==> config.mk <==
export PLATFORM = asap7
export DESIGN_NAME = heart_hit_detector
export DESIGN_NICKNAME = d
export VERILOG_FILES = /design/src/rtl/heart_hit_detector.sv
export SDC_FILE = /design/constraint.sdc
export NUM_CORES = 2
export LEC_CHECK = 0
export BUFFER_PORTS_ARGS = -buffer_cell BUFx2_ASAP7_75t_R
export CORE_AREA = 1 1 34.7 34.9
export CORNER = WC
export CTS_BUF_LIST = BUFx2_ASAP7_75t_R
export DETAILED_ROUTE_END_ITERATION = 16
export DIE_AREA = 0 0 35.7 35.9
export PLACE_DENSITY = 0.71
export SLEW_MARGIN = 40
export SYNTH_ARGS = -nofsm -noshare
export SYNTH_HDL_FRONTEND = slang
export SYNTH_SLANG_ARGS = --single-unit
==> constraint.sdc <==
# times in ps, capacitances in fF
create_clock -name i_clk -period 2230 [get_ports i_clk]
set_input_delay 111.5 -clock i_clk [delete_from_list [all_inputs] [get_ports i_clk]]
set_output_delay 111.5 -clock i_clk [all_outputs]
set_load 1 [all_outputs]
==> src/rtl/heart_hit_detector.sv <==
// Per-frame circle-vs-square hit test between the bouncing ball and the player heart.
// Runs a 4-stage evaluation and applies damage with a frame-counted invulnerability window.
module heart_hit_detector #(
    parameter int P_SIZE        = 16,
    parameter int HP_MAX        = 20,
    parameter int DAMAGE        = 3,
    parameter int INVULN_FRAMES = 60
) (
    input  logic        i_clk,
    input  logic        i_rst,
    input  logic        i_ani_stb,
    input  logic        i_animate,
    input  logic [15:0] i_ball_cx,
    input  logic [15:0] i_ball_cy,
    input  logic [15:0] i_ball_r,
    input  logic [15:0] i_px,
    input  logic [15:0] i_py,
    output logic        o_hit,
    output logic [7:0]  o_hp,
    output logic        o_invuln,
    output logic        o_dead,
    output logic        o_busy
);
    localparam logic [7:0]  L_HP_MAX = 8'(HP_MAX);
    localparam logic [7:0]  L_DMG    = 8'(DAMAGE);
    localparam logic [7:0]  L_INV    = 8'(INVULN_FRAMES);
    localparam logic [16:0] L_SPAN   = 17'(P_SIZE - 1);

    typedef enum logic [2:0] {
        S_IDLE, S_CLAMP, S_SQUARE, S_COMPARE, S_APPLY
    } state_t;

    state_t      r_state, w_next;
    logic [15:0] r_cx, r_cy, r_r, r_px, r_py;
    logic [15:0] r_dx, r_dy;
    logic [31:0] r_dx2, r_dy2, r_r2;
    logic        r_overlap;
    logic [7:0]  r_hp;
    logic [7:0]  r_cnt;
    logic        r_hit, r_dead;

    logic        w_frame, w_start, w_apply;
    logic [16:0] w_xhi, w_yhi, w_nx, w_ny, w_dx, w_dy;
    logic [32:0] w_sum;

    assign w_frame = i_ani_stb && i_animate;
    assign w_start = (r_state == S_IDLE) && w_frame && !r_dead;
    assign w_apply = (r_state == S_APPLY) && r_overlap && (r_cnt == 8'd0);

    // Box upper edges kept at 17 bits so a box near 65535 does not wrap.
    assign w_xhi = {1'b0, r_px} + L_SPAN;
    assign w_yhi = {1'b0, r_py} + L_SPAN;

    always_comb begin
        w_nx = {1'b0, r_cx};
        if (r_cx < r_px)             w_nx = {1'b0, r_px};
        else if ({1'b0, r_cx} > w_xhi) w_nx = w_xhi;
        w_ny = {1'b0, r_cy};
        if (r_cy < r_py)             w_ny = {1'b0, r_py};
        else if ({1'b0, r_cy} > w_yhi) w_ny = w_yhi;
        w_dx = ({1'b0, r_cx} >= w_nx) ? ({1'b0, r_cx} - w_nx) : (w_nx - {1'b0, r_cx});
        w_dy = ({1'b0, r_cy} >= w_ny) ? ({1'b0, r_cy} - w_ny) : (w_ny - {1'b0, r_cy});
    end

    assign w_sum = 33'(r_dx2) + 33'(r_dy2);

    always_ff @(posedge i_clk or posedge i_rst) begin
        if (i_rst) r_state <= S_IDLE;
        else       r_state <= w_next;
    end

    always_comb begin
        w_next = r_state;
        case (r_state)
            S_IDLE:    if (w_start) w_next = S_CLAMP;
            S_CLAMP:   w_next = S_SQUARE;
            S_SQUARE:  w_next = S_COMPARE;
            S_COMPARE: w_next = S_APPLY;
            S_APPLY:   w_next = S_IDLE;
            default:   w_next = S_IDLE;
        endcase
    end

    always_ff @(posedge i_clk or posedge i_rst) begin
        if (i_rst) begin
            r_cx      <= '0;
            r_cy      <= '0;
            r_r       <= '0;
            r_px      <= '0;
            r_py      <= '0;
            r_dx      <= '0;
            r_dy      <= '0;
            r_dx2     <= '0;
            r_dy2     <= '0;
            r_r2      <= '0;
            r_overlap <= 1'b0;
        end else begin
            if (w_start) begin
                r_cx <= i_ball_cx;
                r_cy <= i_ball_cy;
                r_r  <= i_ball_r;
                r_px <= i_px;
                r_py <= i_py;
            end
            if (r_state == S_CLAMP) begin
                r_dx <= w_dx[15:0];
                r_dy <= w_dy[15:0];
            end
            if (r_state == S_SQUARE) begin
                r_dx2 <= 32'(r_dx) * 32'(r_dx);
                r_dy2 <= 32'(r_dy) * 32'(r_dy);
                r_r2  <= 32'(r_r) * 32'(r_r);
            end
            if (r_state == S_COMPARE) r_overlap <= (w_sum <= 33'(r_r2));
        end
    end

    // Damage, invulnerability and death; a load from APPLY beats a same-edge decrement.
    always_ff @(posedge i_clk or posedge i_rst) begin
        if (i_rst) begin
            r_hp   <= L_HP_MAX;
            r_hit  <= 1'b0;
            r_cnt  <= '0;
            r_dead <= 1'b0;
        end else begin
            r_hit  <= w_apply;
            r_dead <= (r_hp == 8'd0);
            if (w_apply) r_hp <= (r_hp > L_DMG) ? (r_hp - L_DMG) : 8'd0;
            if (w_apply)                          r_cnt <= L_INV;
            else if (w_frame && r_cnt != 8'd0)    r_cnt <= r_cnt - 8'd1;
        end
    end

    assign o_hit    = r_hit;
    assign o_hp     = r_hp;
    assign o_invuln = (r_cnt != 8'd0);
    assign o_dead   = r_dead;
    assign o_busy   = (r_state != S_IDLE);
endmodule

# Word level (Yosys, flattened, before mapping)
# Index checks and enable logic that the tools add are counted.
# W data, S select, Z words.
# totals
in_bits	84
wordCells	65
ff_bits	230
# classes
n_addsub	9
mux	11
n_mul	3
eq_ne	5
reduce_logical	13
n_lt_le_gt_ge	8
# ops
operator	n
$mul A16 B16 Y32	3
$mux W17	4
$sub A16 B16 Y16	4
$add A16 B4 Y17 const B	2
$ge A16 B17 Y1	2
$gt A16 B17 Y1	2
$add A32 B32 Y33	1
$le A33 B32 Y1	1
$lt A16 B16 Y1	2
$mux W16	2
$mux W8	3
$logic_not A8 Y1	2
$pmux W3 S4	1
$gt A8 B2 Y1 const B	1
$reduce_bool A8 Y1	1
$sub A8 B1 Y8 const B	1
$sub A8 B2 Y8 const B	1
$eq A3 B2 Y1 const B	2
$logic_and A1 B1 Y1	6
$eq A3 B1 Y1 const B	1
$eq A3 B3 Y1 const B	1
$logic_not A3 Y1	1
$mux W3	1
$reduce_bool A3 Y1	1
3 further kinds	3

# Longest topological paths before layout
# logic_depth
depth_word	6
mapped_depth	34
mapped_depth_nobuf	30

# Worst setup path after synthesis
# Ideal clock, no wire load.
# synth_timing
kind	reg-to-reg
startpoint	register r_dy[5]
endpoint	register r_dy2[28]
synth_period_minus_slack_ps	1718.1
path_stages_with_launch	32
setup_ps	34.7
t_required_ps	2195.3
arrival_ps	1683.4
path_buffers	4
slack_ps	511.9
cell_sequence	DFFASRHQNx1 -> BUFx2 -> BUFx2 -> BUFx2 -> OR2x2 -> BUFx2 -> INVx1 -> FAx1 -> FAx1 -> NAND2x1 -> FAx1 -> FAx1 -> INVx1 -> FAx1 -> MAJx2 -> OA221x2 -> OA222x2 -> OA21x2 -> MAJx2 -> MAJx2 -> MAJx2 -> MAJx2 -> MAJx2 -> MAJx2 -> OR3x1 -> OA21x2 -> OA22x2 -> OA211x2 -> MAJx2 -> OR2x2 -> XNOR2x2 -> AO21x1
# synth_between
elab_chain_len	1
# synth_rtl
element	line	text
from (decl)	35	logic [15:0] r_dx, r_dy;
from (signal assigned)	107	r_dy <= w_dy[15:0];
$mul A16 B16 Y32	111	r_dy2 <= 32'(r_dy) * 32'(r_dy);
to (signal assigned)	111	
to (decl)	36	logic [31:0] r_dx2, r_dy2, r_r2;
# Every way passes these cells.
# A chain may end at the register's enable or synchronous reset.

# Final worst setup path
# layout_timing
startpoint	register r_dy[7]
endpoint	register r_dy2[28]
# Same word-level chain as after synthesis.

==> summary.txt <==
Finish
  • Fin nets: 5776
  • Most frequent cells in the layout: INVx1, BUFx2, XNOR2x2
  • Area occupied by multi-input gates: 439 um^2
  • Flip-flop and latch area: 86.1 um^2
  • Fillers: 5825
  • Commonest non-fill, non-tap cell in the layout: INVx1
  • Share of cells above drive strength 1: 44.4%
  • Area delta synth->final: 8.66%
  • Antenna cells: 0

Logic synthesis
  • Async SR Flop Fraction: 100%
  • Synth warn: 1
  • Yosys cell types: 47
  • Synth Flop Type: DFFASRHQNx1
  • Synthesis-stage register bit count: 227
  • Sequential area share after synthesis: 15.0%
  • Post-Syn Instances: 4788
  • Synthesized area: 575 um^2
  • Mean Syn Cell Area: 0.120 um^2

Drt
  • Via density: 7.40
  • M2 wire length: 4320 um
  • DRC Markers: 0
  • TritonRoute pass-1 iters: 5
  • WL M4: 1250 um
  • ANT nets after route: 0
  • Detailed-route wire length per cell: 2.05 um
  • Routed via count: 42.2k
  • DR iter-0 viols: 1088
  • Final WL: 11700 um
  • M3 routed WL: 5980 um

STA
  • Final Cycle Share: 79.5%
  • Worst clock skew: 21.0 ps
  • Worst Tran Pin Value: 194 ps
  • Max Slew Vio Count: 0
  • Setup-failing EPs final: 0
  • RSZ-0062 raised after global routing: no
  • Slew headroom: 39.5%
  • F_max: 564 MHz
  • Hold Fails Final Rpt: 0
  • Period minus WS final: 1772 ps
  • Setup TNS: 0 ps

Floorplanning
  • Full die area: 0.00128 mm^2
  • Num ports: 96
  • Row cnt: 125
  • Starting Density: 50.7%
  • Chip width: 35.7 um
  • CORE AREA: 0.00114 mm^2
  • Die Y: 35.9 um

Global routing
  • First-pass GRT wire length: 18800 um
  • Grt total ovfl: 0
  • Vias in the first global route: 38.3k
  • Total GRT Usage: 10.9%
  • Largest net degree at the start of global routing: 73

Setup path
  • Req. time, crit path: 2360 ps
  • CP Data Arrival Time: 1903 ps
  • Crit path kind: register to register
  • Reg-to-reg slack, setup: 458 ps
  • Max stage delay cell, worst path: DFFASRHQNx1
  • CP most frequent cell: MAJx2
  • Slowest Stage Delay on Critical Path: 160 ps
  • Crit path launch type: register
  • Crit. End Element: register
  • CP max FO: 14

Clocking
  • CTS tree: done
  • Clock sinks: 227
  • Post-CTS Setup Inserts: 0
  • CTS Buf Count: 45
  • Skew-Pair Late Insertion Delay: 169 ps
  • CTS max path bufs: 3
  • Clk pin slew, worst setup/hold paths: 38 ps
  • Root Buffer: BUFx2
  • H-tree levels: 2

Place
  • I/O Buffers: 95
  • Gpl congestion: 0.587
  • Detail Placement HPWL: 9260 um

Min path
  • Tightest Hold Check Type: primary input to register

Status
  • Status: completed

Job
  • Max Cap Viol: 0
## repair_timing
item                                   in CTS  in global routing
endpoints found under the hold margin     138                 81
hold buffers                              167                 77
resized for setup                           0                  0
## final cells by class
type,instances,share of cell area (%)
Tie cell,228,1.60
Multi-Input combinational cell,3600,70.2
Tap cell,313,1.46
Timing Repair Buffer,556,7.23
Sequential cell,227,13.8
Clock inverter,14,0.138
Inverter,694,4.86
Clock buffer,64,0.746
## state kept, by name (all words and copies together) (netlist names)
name,flops
r_py,16
r_r2,31
r_dy2,31
r_cnt,8
r_cy,16
o_hit,1
r_r,16
r_dx2,31
r_cx,16
r_px,16
o_dead,1
r_dy,16
r_dx,16
o_hp,8
r_overlap,1
r_state,3
## synthesized netlist by cell type (67+ instances only)
| library cell | n | share of area (%) |
|---|---|---|
| AND2x2 | 217 | 3.3 |
| AND3x1 | 85 | 1.3 |
| AO21x1 | 321 | 4.9 |
| AOI21x1 | 67 | 1.4 |
| BUFx2 | 245 | 3.1 |
| DFFASRHQNx1 | 227 | 15 |
| FAx1 | 340 | 12 |
| INVx1 | 694 | 5.3 |
| MAJx2 | 262 | 6.0 |
| NAND2x1 | 211 | 3.2 |
| NOR2x1 | 400 | 6.1 |
| OA211x2 | 88 | 1.8 |
| OA21x2 | 300 | 5.3 |
| OR2x2 | 188 | 2.9 |
| OR3x1 | 130 | 2.0 |
| XNOR2x2 | 439 | 12 |
| XOR2x2 | 196 | 5.5 |
## worst max-delay path: cells and delay by family, from the launching register on
family / cells / cell delay (ps)
adder cells (fa/ha/maj): 10 / 606
AO/OA/AOI/OAI: 7 / 303
flip-flops: 1 / 160
AND/OR/NAND/NOR: 3 / 129
buffers and inverters: 5 / 244
XOR/XNOR: 5 / 294
## per-layer routing
metal / track usage [%] / vias to the layer above / part of all wire, %
M1: - / 15800 / -
M2: 27.0 / 23800 / 37
M3: 22.8 / 2466 / 51
M4: 1.80 / 133 / 11
M5: 1.10 / 4 / 1.2
M6: 0 / 0 / 0.0085
M7: 0 / - / 0
## metrics by stage
stage	utilization (%)	std cells	cell area (um^2)	setup slack, ps	hold slack [ps]
final	55.1	5696	625	458	32.2
after global routing	55.1	5696	625	398	2.23
after CTS	54.2	5585	615	453	3.97
after detailed placement	52.6	5340	597	469	84.4
after global placement	51.7	5225	587	465	84.9
after floorplan	-	5014	585	512	78.1
## final timing paths
path,from,end,cells after the start
setup / recovery,r_dy[7],r_dy2[28],30
hold / removal,i_ball_cx[13],r_cx[13],4
setup reg to reg,r_dy[7],r_dy2[28],30
hold reg to reg,r_overlap,r_overlap,1
max in group asynchronous,i_rst,r_r2[29],10
min in group asynchronous,i_rst,r_r[2],6
## logic make-up after synthesis
kind of cell	after synthesis	share of synthesized area (%)
simple gates	1335	20.8
compound gates	1025	19.7
buf+inv	959	8.75
xor+xnor	638	17.8
fa+ha+maj	602	18.0
flops	227	15.0
other cells	2	0.0152
Power is not shown: default switching activity piles up to over one toggle a cycle in this logic, so the estimate is an artifact.
